File: src/rtl/ch0re_ifetch_pkg.sv
// Shared types and constants for the ch0re instruction fetch stage.
package ch0re_ifetch_pkg;

  localparam logic [63:0] DEFAULT_RESET_PC = 64'h0;

  // Canonical RISC-V NOP (addi x0, x0, 0); handy filler for benches.
  localparam logic [31:0] NOP_INSTR = 32'h0000_0013;

  // One buffered fetch result as presented to decode.
  typedef struct packed {
    logic [63:0] pc;
    logic [31:0] instr;
    logic        misaligned;
  } fetch_entry_t;

  // Classification of a memory response in the current cycle.
  typedef enum logic [1:0] {
    RESP_NONE,
    RESP_DROP,
    RESP_KEEP
  } resp_kind_t;

  function automatic logic is_misaligned(input logic [63:0] pc);
    return pc[1:0] != 2'b00;
  endfunction

endpackage

File: src/rtl/ch0re_ifetch_fetch_fifo.sv
// Synchronous FIFO of fetch entries; flush overrides push and pop.
module ch0re_fetch_fifo
  import ch0re_ifetch_pkg::*;
#(
  parameter int unsigned DEPTH = 2
) (
  input  logic                     i_clk,
  input  logic                     i_rst_n,
  input  logic                     i_push,
  input  fetch_entry_t             i_push_data,
  input  logic                     i_pop,
  input  logic                     i_flush,
  output fetch_entry_t             o_head,
  output logic [$clog2(DEPTH):0]   o_count,
  output logic                     o_full,
  output logic                     o_empty
);

  localparam int unsigned PW = $clog2(DEPTH);

  fetch_entry_t     mem [DEPTH];
  logic [PW-1:0]    wr_ptr;
  logic [PW-1:0]    rd_ptr;
  logic [PW:0]      count;
  logic             push_ok;
  logic             pop_ok;

  assign o_empty = (count == '0);
  assign o_full  = (count == (PW+1)'(DEPTH));
  assign o_count = count;
  assign pop_ok  = i_pop && !o_empty && !i_flush;
  assign push_ok = i_push && !i_flush && (!o_full || pop_ok);

  // Head is forced to zero while empty so idle outputs are clean.
  assign o_head = o_empty ? '0 : mem[rd_ptr];

  // Pointer and occupancy tracking.
  always_ff @(posedge i_clk) begin
    if (!i_rst_n) begin
      wr_ptr <= '0;
      rd_ptr <= '0;
      count  <= '0;
    end else if (i_flush) begin
      wr_ptr <= '0;
      rd_ptr <= '0;
      count  <= '0;
    end else begin
      if (push_ok) wr_ptr <= wr_ptr + PW'(1);
      if (pop_ok)  rd_ptr <= rd_ptr + PW'(1);
      count <= count + (PW+1)'(push_ok) - (PW+1)'(pop_ok);
    end
  end

  // Storage write; contents need no reset because count gates visibility.
  always_ff @(posedge i_clk) begin
    if (push_ok) mem[wr_ptr] <= i_push_data;
  end

endmodule

File: src/rtl/ch0re_ifetch.sv
// Instruction fetch: PC generation, in-order memory requests, response
// buffering and redirect flushing, feeding decode over valid/ready.
module ch0re_ifetch
  import ch0re_ifetch_pkg::*;
#(
  parameter int unsigned FIFO_DEPTH = 2,
  parameter logic [63:0] RESET_PC   = DEFAULT_RESET_PC
) (
  input  logic        i_clk,
  input  logic        i_rst_n,
  output logic        o_imem_req,
  output logic [63:0] o_imem_addr,
  input  logic        i_imem_gnt,
  input  logic        i_imem_rvalid,
  input  logic [31:0] i_imem_rdata,
  input  logic        i_redirect,
  input  logic [63:0] i_redirect_pc,
  output logic        o_instr_valid,
  output logic [31:0] o_instr,
  output logic [63:0] o_pc,
  output logic        o_misaligned,
  input  logic        i_instr_ready
);

  localparam int unsigned PW = $clog2(FIFO_DEPTH);
  localparam int unsigned CW = PW + 1;

  logic [63:0]   pc;
  logic [CW-1:0] outstanding;
  logic [CW-1:0] discard;
  logic          mis_done;
  logic [63:0]   req_pc_q [FIFO_DEPTH];
  logic [PW-1:0] req_wr;
  logic [PW-1:0] req_rd;

  logic          misaligned_pc;
  logic [CW:0]   inflight;
  logic          credit_ok;
  logic          imem_req;
  logic          issue;
  logic          resp;
  resp_kind_t    resp_kind;
  logic          mis_push;
  logic          fifo_push;
  logic          fifo_pop;
  logic          fifo_full;
  logic          fifo_empty;
  logic [CW-1:0] fifo_count;
  fetch_entry_t  push_entry;
  fetch_entry_t  head;

  assign misaligned_pc = is_misaligned(pc);
  assign inflight      = {1'b0, outstanding} + {1'b0, fifo_count};
  assign credit_ok     = inflight < (CW+1)'(FIFO_DEPTH);
  assign imem_req      = i_rst_n && !i_redirect && !misaligned_pc && credit_ok;
  assign issue         = imem_req && i_imem_gnt;
  // Responses with nothing outstanding belong to pre-reset requests.
  assign resp          = i_imem_rvalid && (outstanding != '0);

  assign mis_push = !i_redirect && misaligned_pc && !mis_done &&
                    (outstanding == '0) && (discard == '0) && fifo_empty;
  assign fifo_push = (resp_kind == RESP_KEEP) || mis_push;
  assign fifo_pop  = !fifo_empty && i_instr_ready;

  // Decide whether this cycle's response is kept or dropped.
  always_comb begin
    resp_kind = RESP_NONE;
    if (resp) begin
      resp_kind = (i_redirect || (discard != '0)) ? RESP_DROP : RESP_KEEP;
    end
  end

  // Build the entry to push: memory word with its request PC, or the
  // zero-word marker for a misaligned target.
  always_comb begin
    push_entry.pc         = req_pc_q[req_rd];
    push_entry.instr      = i_imem_rdata;
    push_entry.misaligned = 1'b0;
    if (mis_push) begin
      push_entry.pc         = pc;
      push_entry.instr      = '0;
      push_entry.misaligned = 1'b1;
    end
  end

  // PC, outstanding/discard counters and request-PC queue pointers.
  always_ff @(posedge i_clk) begin
    if (!i_rst_n) begin
      pc          <= RESET_PC;
      outstanding <= '0;
      discard     <= '0;
      mis_done    <= 1'b0;
      req_wr      <= '0;
      req_rd      <= '0;
    end else begin
      outstanding <= outstanding + CW'(issue) - CW'(resp);
      if (issue) req_wr <= req_wr + PW'(1);
      if (resp)  req_rd <= req_rd + PW'(1);
      if (i_redirect) begin
        pc       <= i_redirect_pc;
        // Every request still in flight is stale after a redirect, and
        // outstanding already includes those awaiting discard, so the
        // discard count restarts from outstanding instead of summing.
        discard  <= outstanding - CW'(resp);
        mis_done <= 1'b0;
      end else begin
        if (issue) pc <= pc + 64'd4;
        if (resp_kind == RESP_DROP) discard <= discard - CW'(1);
        if (mis_push) mis_done <= 1'b1;
      end
    end
  end

  // Remember the PC of each issued request for its in-order response.
  always_ff @(posedge i_clk) begin
    if (issue) req_pc_q[req_wr] <= pc;
  end

  // A kept response must always find room in the buffer.
  always_ff @(posedge i_clk) begin
    if (i_rst_n) begin
      assert (!((resp_kind == RESP_KEEP) && fifo_full && !fifo_pop))
        else $fatal(1, "ch0re_ifetch: response would overflow instruction buffer");
    end
  end

  ch0re_fetch_fifo #(
    .DEPTH (FIFO_DEPTH)
  ) u_fifo (
    .i_clk       (i_clk),
    .i_rst_n     (i_rst_n),
    .i_push      (fifo_push),
    .i_push_data (push_entry),
    .i_pop       (fifo_pop),
    .i_flush     (i_redirect),
    .o_head      (head),
    .o_count     (fifo_count),
    .o_full      (fifo_full),
    .o_empty     (fifo_empty)
  );

  assign o_imem_req    = imem_req;
  assign o_imem_addr   = pc;
  assign o_instr_valid = !fifo_empty;
  assign o_instr       = head.instr;
  assign o_pc          = head.pc;
  assign o_misaligned  = head.misaligned;

endmodule

File: config.mk
export PLATFORM = ihp-sg13g2
export DESIGN_NAME = ch0re_ifetch
export DESIGN_NICKNAME = d
export VERILOG_FILES = /design/src/rtl/ch0re_ifetch_pkg.sv /design/src/rtl/ch0re_ifetch_fetch_fifo.sv /design/src/rtl/ch0re_ifetch.sv
export SDC_FILE = /design/constraint.sdc
export NUM_CORES = 1
export LEC_CHECK = 0
export CORE_UTILIZATION = 49
export DETAILED_ROUTE_END_ITERATION = 16
export DONT_BUFFER_PORTS = 1
export PLACE_DENSITY_LB_ADDON = 0.12
export SETUP_SLACK_MARGIN = 0.3
export SYNTH_ARGS = -nofsm -noshare
export SYNTH_HDL_FRONTEND = slang
export SYNTH_SLANG_ARGS = --single-unit
File: constraint.sdc
create_clock -name i_clk -period 1.9 [get_ports i_clk]
set_clock_uncertainty 0.05 [all_clocks]
set_input_delay 0.38 -clock i_clk [delete_from_list [all_inputs] [get_ports i_clk]]
set_output_delay 0.38 -clock i_clk [all_outputs]
set_load 0.01 [all_outputs]
==> reports/metrics.json, run 1 <==
{
  "p_clk_share_pct": 31.2,
  "grt_util_all_layers_pct": 10.3,
  "synth.lib_cells_used.distinct": 35,
  "rsz0062_at_grt": "true",
  "run_status": "finished, final reports clean",
  "finalSetupViolCount": 0,
  "layout_min_cycle_time_ps": 1580,
  "startpoint_class": "register",
  "clk_root_buffer_cell": "buf_8",
  "synth_comb_area_leader": "simple AND/OR/NAND/NOR gates",
  "io_buffer_count": 0,
  "tap_cells": 0,
  "worstPathCellList": "nor2_2, buf_2, buf_8, buf_16, buf_16, a21oi_2, buf_2",
  "synth_seq_cells": 399,
  "share_seq_of_total_power_pct": 59.4,
  "placement.setup.worst_slack_ps": 87.5,
  "maxCapViolCount": 0,
  "dominantRegCellSynth": "dfrbpq_1",
  "cts.reportedPaths.clkPinSlew_ps": 30,
  "synth_warnings": 1,
  "route.vias.total": 15300,
  "clock_latency_ps": 360,
  "fin_nets": 2764,
  "critPathKind": "register to output pin",
  "numPlacedInstances": 2538,
  "relSlewSlack_pct": 88.1,
  "gp_congestion": 0.554,
  "irDropWorstVdd_mv": 12.9,
  "critical_path_arrival_ps": 1150,
  "area_delta_synth_final_pct": 22.7,
  "slowest_delay_ps": 190,
  "worst_slew_pin_slew_ps": 298,
  "data_required_time_at_the_worst_endpoint_ps": 1470,
  "hold-worst-slack_ps": 68.3,
  "remaining_drc_errors": 0,
  "layoutNonFillerInstCount": 2667,
  "combined_buffer_and_inverter_count_along_the_critical_path": 5,
  "postSynthCellCount": 2095,
  "routedWlPerCell_um": 29.6,
  "synth_simple_gate_area_share_pct": 16.3,
  "final_max_slew_viol_count": 0,
  "p_comb_share_pct": 9.4,
  "clock_sinks": 399,
  "detailroute.wirelength.metal4_mm": 1.36,
  "antenna-diode-count": 0,
  "cts_inserted_buffers": 59,
  "hold_viol": 0,
  "drv_fanout": 0,
  "min_path_type": "input port to register",
  "worst_path_dominant_cell_family": "buffers and inverters",
  "tritoncts": "built",
  "globalRouteOverflowTotal": 0,
  "critical_path.slowest_cell": "dfrbpq_2",
  "design.die.area_um2": 96900,
  "cts-hold-fix-buffers": 0,
  "grt_start_max_net_pins": 86,
  "timing.critical_path.fanout_max": 8,
  "avgViaCountPerCell": 5.74,
  "top_level_ports": 265,
  "post-dp-hpwl_mm": 61.1,
  "ctsLongestPathBuffers": 3,
  "synth.area.top_cells": "dfrbpq_1, mux2_1, a21oi_1",
  "max_freq_ghz": 0.635,
  "route.antenna.remaining_nets": 0,
  "final_setup_margin_ps": 325,
  "ys_top_cells_by_count": "dfrbpq_1, nand2_1, a21oi_1, mux2_1, o21ai_1",
  "syn_area_per_cell_um2": 17.9,
  "number_of_global_route_vias_before_repair": 15800,
  "switching_share_pct": 17.6,
  "detailedRoute.firstPassIterationCount": 5,
  "p_switching_mw": 4.00,
  "htreeDepth": 3,
  "synth_sequential_area_ratio_pct": 52.2,
  "min_period_over_period_pct": 82.9,
  "post_route_cells_drive_above_1_share_pct": 14.0,
  "reg2reg_slack_ps": 330,
  "dr_wl_metal3_mm": 37.6,
  "rows": 72,
  "routed_wl_mm": 79.0,
  "setup_tns_ps": 0,
  "power.total_mw": 22.7,
  "synth_compound_gate_area_share_pct": 11.1,
  "yosysMostFrequentCell": "dfrbpq_1",
  "antenna_found_initial": 0,
  "power.density_nw_per_um2": 494,
  "detailedRoute.firstIterationViolations": 791,
  "yosysTopAreaCell": "dfrbpq_1",
  "yosys-mux-area-fraction_pct": 12.0,
  "yosys.area_share.xor_xnor_pct": 1.13,
  "crit_path_end_kind": "output pin",
  "die_y_um": 311,
  "cellInternalPower_mw": 18.7,
  "synth_top_area_share_pct": 52.2,
  "coreArea_um2": 75100,
  "start_util_pct": 49.8,
  "metal2Wirelength_mm": 40.1,
  "netlist_area_um2": 37400,
  "leakage_nw": 2140,
  "grt_first_pass_wirelength_mm": 116,
  "die_width_um": 311
}
[power groups by stage]
stage	registers, mW	logic [mW]	clock network [mW]
2_1_floorplan	13.4	1.55	0
3_3_place_gp	13.5	1.81	0
3_5_place_dp	13.6	1.86	0
4_1_cts	13.5	1.97	7.15
5_1_grt	13.6	2.38	7.46
6_report	13.5	2.13	7.07
[sequential cells by signal, summed over array words and instances (netlist names), named ones only]
name and cells:
u_fifo.o_count 2, mis_done 1, outstanding 2, u_fifo.wr_ptr 1, u_fifo.rd_ptr 1, req_pc_q 128, req_wr 1, req_rd 1
discard 2, u_fifo.mem 194, o_imem_addr 64
[final timing paths]
check                     from              end  cells past startpoint
max          u_fifo.o_count[1]         o_pc[45]                      7
min reg2reg     req_pc_q[0][1]   req_pc_q[0][1]                      1
max reg2reg     o_imem_addr[2]  o_imem_addr[52]                      7
min                    i_rst_n  o_imem_addr[62]                      2
[cells by family after synthesis]
| group | count (synthesis) |
|---|---|
| muxes | 247 |
| xor gates and xnor gates | 29 |
| AOI/OAI and AO/OA | 445 |
| other | 1 |
| DFF | 399 |
| and+or+nand+nor | 715 |
| buffers and inverters | 259 |
[cells in the final DEF (no fill, tap or decap), types with 30 or more instances in the layout]
cell and count:
a21oi_1 158, a21oi_2 93, a22oi_1 31, buf_1 169
buf_16 84, buf_2 59, buf_4 32, buf_8 66
dfrbpq_1 390, mux2_1 247, nand2_1 285, nand2b_1 119
nand3_1 30, nor2_1 82, nor2b_1 73, o21ai_1 152
tiehi 399
[cell type report]
| class | instances | area, um2 |
|---|---|---|
| Inverter | 22 | 127 |
| Sequential cell | 399 | 19600 |
| Tie cell | 399 | 2900 |
| Clock inverter | 1 | 5.44 |
| Fill cell | 3779 | 29200 |
| Multi-Input combinational cell | 1436 | 15700 |
| Clock buffer | 65 | 2750 |
| Timing Repair Buffer | 345 | 4840 |
[routing by layer]
layer,track usage (%),share of wire [%],up-vias
Metal4,0,1.7,0
Metal5,0,0,-
Metal2,23.6,51,6928
Metal1,-,-,8155
Metal3,18.0,48,218
[timing repair]
action | 4_1_cts | 5_1_grt
endpoints found under the setup margin | 306 | 373
setup buffers | 20 | 43
pin swaps | 24 | 51
resized for setup | 187 | 240
[metrics by stage]
step                      util, %  cell area [um2]
after floorplan                 -            40300
after global placement       53.2            40000
after detailed placement     53.2            40000
after CTS                    58.5            43900
after global routing         61.1            45900
final                        61.1            45900
[worst reg2reg max path, delay by kind of cell, from the launching register on]
kind	cells	stage delay [ps]
AOI/OAI and AO/OA	1	90
xor gates and xnor gates	1	120
buffers and inverters	1	100
DFF	1	240
and+or+nand+nor	4	830
Power figures use the tool's default switching activity.
==> inputs of run 2 (changes only) <==
==> constraint.sdc (replaced) <==
create_clock -name i_clk -period 1.3 [get_ports i_clk]
set_clock_uncertainty 0.05 [all_clocks]
set_input_delay 0.26 -clock i_clk [delete_from_list [all_inputs] [get_ports i_clk]]
set_output_delay 0.26 -clock i_clk [all_outputs]
set_load 0.01 [all_outputs]
==> run 2 against run 1 <==
  * Register-to-register slack got worse by 570 ps
  * Highest routed layer is now Metal5
  * Utilization rose by 11 points
  * Via count grew 8.5%
  * Largest power group unchanged
  * Count of clock-buffer cells in the layout stayed put
  * Sequential share of layout area down 6.3 points
  * Total power grew 51%
  * Largest cell class unchanged
  * The run now ends with hold timing, setup timing unresolved
  * Critical path type is now register to register
==> reports/metrics.json, run 2 (same netlist as run 1, synthesis figures left out) <==
{
  "run_status": {"value": "finished with violations", "change": "was finished, final reports clean"},
  "failed_checks": "hold timing, setup timing",
  "fin_nets": {"value": 3025, "change": "was 2764"},
  "data_required_time_at_the_worst_endpoint": {"value": 1480, "unit": "ps", "change": "was 1470 ps"},
  "post_route_cells_drive_above_1_share": {"value": 23.6, "unit": "%", "change": "was 14.0%"},
  "clk_root_buffer_cell": {"value": "buf_8", "change": "unchanged"},
  "worst_reg_to_reg_cells": {"value": 9, "change": "was 7"},
  "layout_min_cycle_time_ps": 1540,
  "top_level_ports": {"value": 265, "change": "unchanged"},
  "maxCapViolCount": {"value": 0, "change": "unchanged"},
  "fill_cells": {"value": 3103, "change": "was 3779"},
  "rows": {"value": 72, "change": "unchanged"},
  "placement.setup.worst_slack": {"value": -381, "unit": "ps", "change": "was 87.5 ps"},
  "cts_inserted_buffers": {"value": 59, "change": "unchanged"},
  "coreArea": {"value": 75100, "unit": "um2", "change": "unchanged"},
  "area_delta_synth_final": {"value": 44.3, "unit": "%", "change": "was 22.7%"},
  "clock_sinks": {"value": 399, "change": "unchanged"},
  "irDropWorstVdd": {"value": 29.2, "unit": "mV", "change": "was 12.9 mV"},
  "rsz0062_at_grt": {"value": "true", "change": "unchanged"},
  "drv_fanout": {"value": 0, "change": "unchanged"},
  "finish.utilization": {"value": 71.9, "unit": "%", "change": "was 61.1%"},
  "clock_latency": {"value": 360, "unit": "ps", "change": "about the same"},
  "detailedRoute.firstIterationViolations": {"value": 786, "change": "was 791"},
  "routedWlPerCell": {"value": 29.2, "unit": "um", "change": "was 29.6 um"},
  "min_period_over_period_pct": 118,
  "final_max_slew_viol_count": {"value": 0, "change": "unchanged"},
  "layout.area.seq": {"value": 19600, "unit": "um2", "change": "about the same"},
  "multi_input_area": {"value": 16400, "unit": "um2", "change": "was 15700 um2"},
  "die_width": {"value": 311, "unit": "um", "change": "unchanged"},
  "post-dp-hpwl": {"value": 62.7, "unit": "mm", "change": "was 61.1 mm"},
  "design.die.area": {"value": 96900, "unit": "um2", "change": "unchanged"},
  "avgViaCountPerCell": {"value": 5.67, "change": "was 5.74"},
  "power.density": {"value": 633, "unit": "nW/um2", "change": "was 494 nW/um2"},
  "globalRouteOverflowTotal": {"value": 0, "change": "unchanged"},
  "io_buffer_count": {"value": 0, "change": "unchanged"},
  "tritoncts": {"value": "built", "change": "unchanged"},
  "relSlewSlack": {"value": 87.4, "unit": "%", "change": "was 88.1%"},
  "grt_util_all_layers": {"value": 11.0, "unit": "%", "change": "was 10.3%"},
  "max_reg_flops": {"value": 194, "change": "unchanged"},
  "timing.hold.worst_path_depth": {"value": 1, "change": "was 2"},
  "die_y": {"value": 311, "unit": "um", "change": "unchanged"},
  "final_setup_margin": {"value": -239, "unit": "ps", "change": "was 325 ps"},
  "critPathKind": {"value": "register to register", "change": "was register to output pin"},
  "mostFrequentLayoutCell": {"value": "tiehi", "change": "unchanged"},
  "worst_slew_pin_slew": {"value": 315, "unit": "ps", "change": "was 298 ps"},
  "ctsLongestPathBuffers": {"value": 3, "change": "unchanged"},
  "max_freq_ghz": 0.650,
  "number_of_global_route_vias_before_repair": {"value": 17000, "change": "was 15800"},
  "detailedRoute.firstPassIterationCount": {"value": 5, "change": "unchanged"},
  "tap_cells": {"value": 0, "change": "unchanged"},
  "crit_path_end_kind": {"value": "register", "change": "was output pin"},
  "min_path_type": {"value": "input port to register", "change": "unchanged"},
  "critical_path_arrival": {"value": 1710, "unit": "ps", "change": "was 1150 ps"},
  "timing.critical_path.fanout_max": {"value": 8, "change": "unchanged"},
  "antenna-diode-count": {"value": 0, "change": "unchanged"},
  "layout_common_cells": {"value": "tiehi, dfrbpq_1, mux2_1", "change": "was tiehi, dfrbpq_1, nand2_1"},
  "route.antenna.remaining_nets": {"value": 0, "change": "unchanged"},
  "route.vias.total": {"value": 16600, "change": "was 15300"},
  "gp_congestion": {"value": 0.537, "change": "was 0.554"},
  "remaining_drc_errors": {"value": 0, "change": "unchanged"},
  "hold-worst-slack": {"value": -17.4, "unit": "ps", "change": "was 68.3 ps"},
  "top_register": {"value": "u_fifo.mem", "change": "unchanged"},
  "startpoint_class": {"value": "register", "change": "unchanged"},
  "finalSetupViolCount": {"value": 482, "change": "was 0"},
  "grt_start_max_net_pins": {"value": 86, "change": "unchanged"},
  "hold_viol": {"value": 8, "change": "was 0"},
  "leakage": {"value": 1870, "unit": "nW", "change": "was 2140 nW"},
  "routed_wl": {"value": 85.6, "unit": "mm", "change": "was 79.0 mm"},
  "cts.reportedPaths.clkPinSlew": {"value": 30, "unit": "ps", "change": "about the same"},
  "start_util": {"value": 49.8, "unit": "%", "change": "unchanged"},
  "grt_first_pass_wirelength": {"value": 126, "unit": "mm", "change": "was 116 mm"},
  "htreeDepth": {"value": 3, "change": "unchanged"},
  "antenna_found_initial": {"value": 0, "change": "unchanged"}
}
[run 2: cell types whose count changed in the layout (fill, tap and decap cells not counted), moves of 23 or more]
cell	delta
nand2_2	+54
nand2_1	-54
buf_16	+107
buf_8	+56
a21oi_2	+42
buf_1	+30
a21oi_1	-42
dlygate4sd3_1	+58
nor2_1	-23
nor2_2	+23
[run 2: metal layers]
layer | global-route usage [%] | up-vias | routed length, um
Metal1 | - | 8714 | -
Metal2 | 25.6 | 7622 | 44600
Metal3 | 18.9 | 268 | 39400
Metal4 | 0.122 | 2 | 1560
Metal5 | 0 | - | 8
[run 2: repair_timing]
item                       4_1_cts  5_1_grt
hold endpoints to repair        85        5
gates cloned                     0        0
setup endpoints to repair      549      554
setup buffers                   55       49
pin swaps                      111       83
hold buffers                    53        5
resized for setup              494      224
[run 2: through the flow]
stage | instance area, um2 | hold slack (ps) | setup TNS [ps] | power, mW | std cells
6_report | 54000 | -17.4 | -62050 | 34.2 | 2928
5_1_grt | 54000 | -2.08 | -106830 | 35.2 | 2928
4_1_cts | 51100 | 1.26 | -50410 | 33.9 | 2874
3_5_place_dp | 42800 | 221 | -87050 | 22.8 | 2700
3_3_place_gp | 42700 | 218 | -77590 | 22.7 | 2699
2_1_floorplan | 42000 | 205 | -20690 | 22.0 | 2493
[run 2: path summary, 6_finish.rpt]
path | from | endpoint | slack (ps)
worst max-delay path | o_imem_addr[11] | o_imem_addr[63] | -240
worst min-delay path | i_rst_n | o_imem_addr[43] | -20
worst max register to register | o_imem_addr[11] | o_imem_addr[63] | -240
worst min register to register | req_pc_q[0][0] | req_pc_q[0][0] | 230
[run 2: worst max-delay path, cell delays in order, from the launching register on]
cell and delay [ps]:
dfrbpq_1 170, and4_1 190, and4_2 210, buf_8 100, nand4_1 140, buf_4 130, buf_2 90, nor4_2 120
xnor2_1 110, o21ai_1 100
[run 2: cell type report]
cell class                      count  share of cell area, %
Clock buffer                       65                   5.10
Clock inverter                      1                 0.0101
Inverter                           22                  0.245
Multi-Input combinational cell   1436                   30.3
Sequential cell                   399                   36.3
Tie cell                          399                   5.36
Timing Repair Buffer              606                   22.7
[run 2: report_power, final]
group | switching [mW] | total [mW] | internal [mW]
logic | 1.88 | 4.07 | 2.19
registers | 0.643 | 19.7 | 19.1
clock network | 3.67 | 10.4 | 6.72
total | 6.20 | 34.2 | 28.0
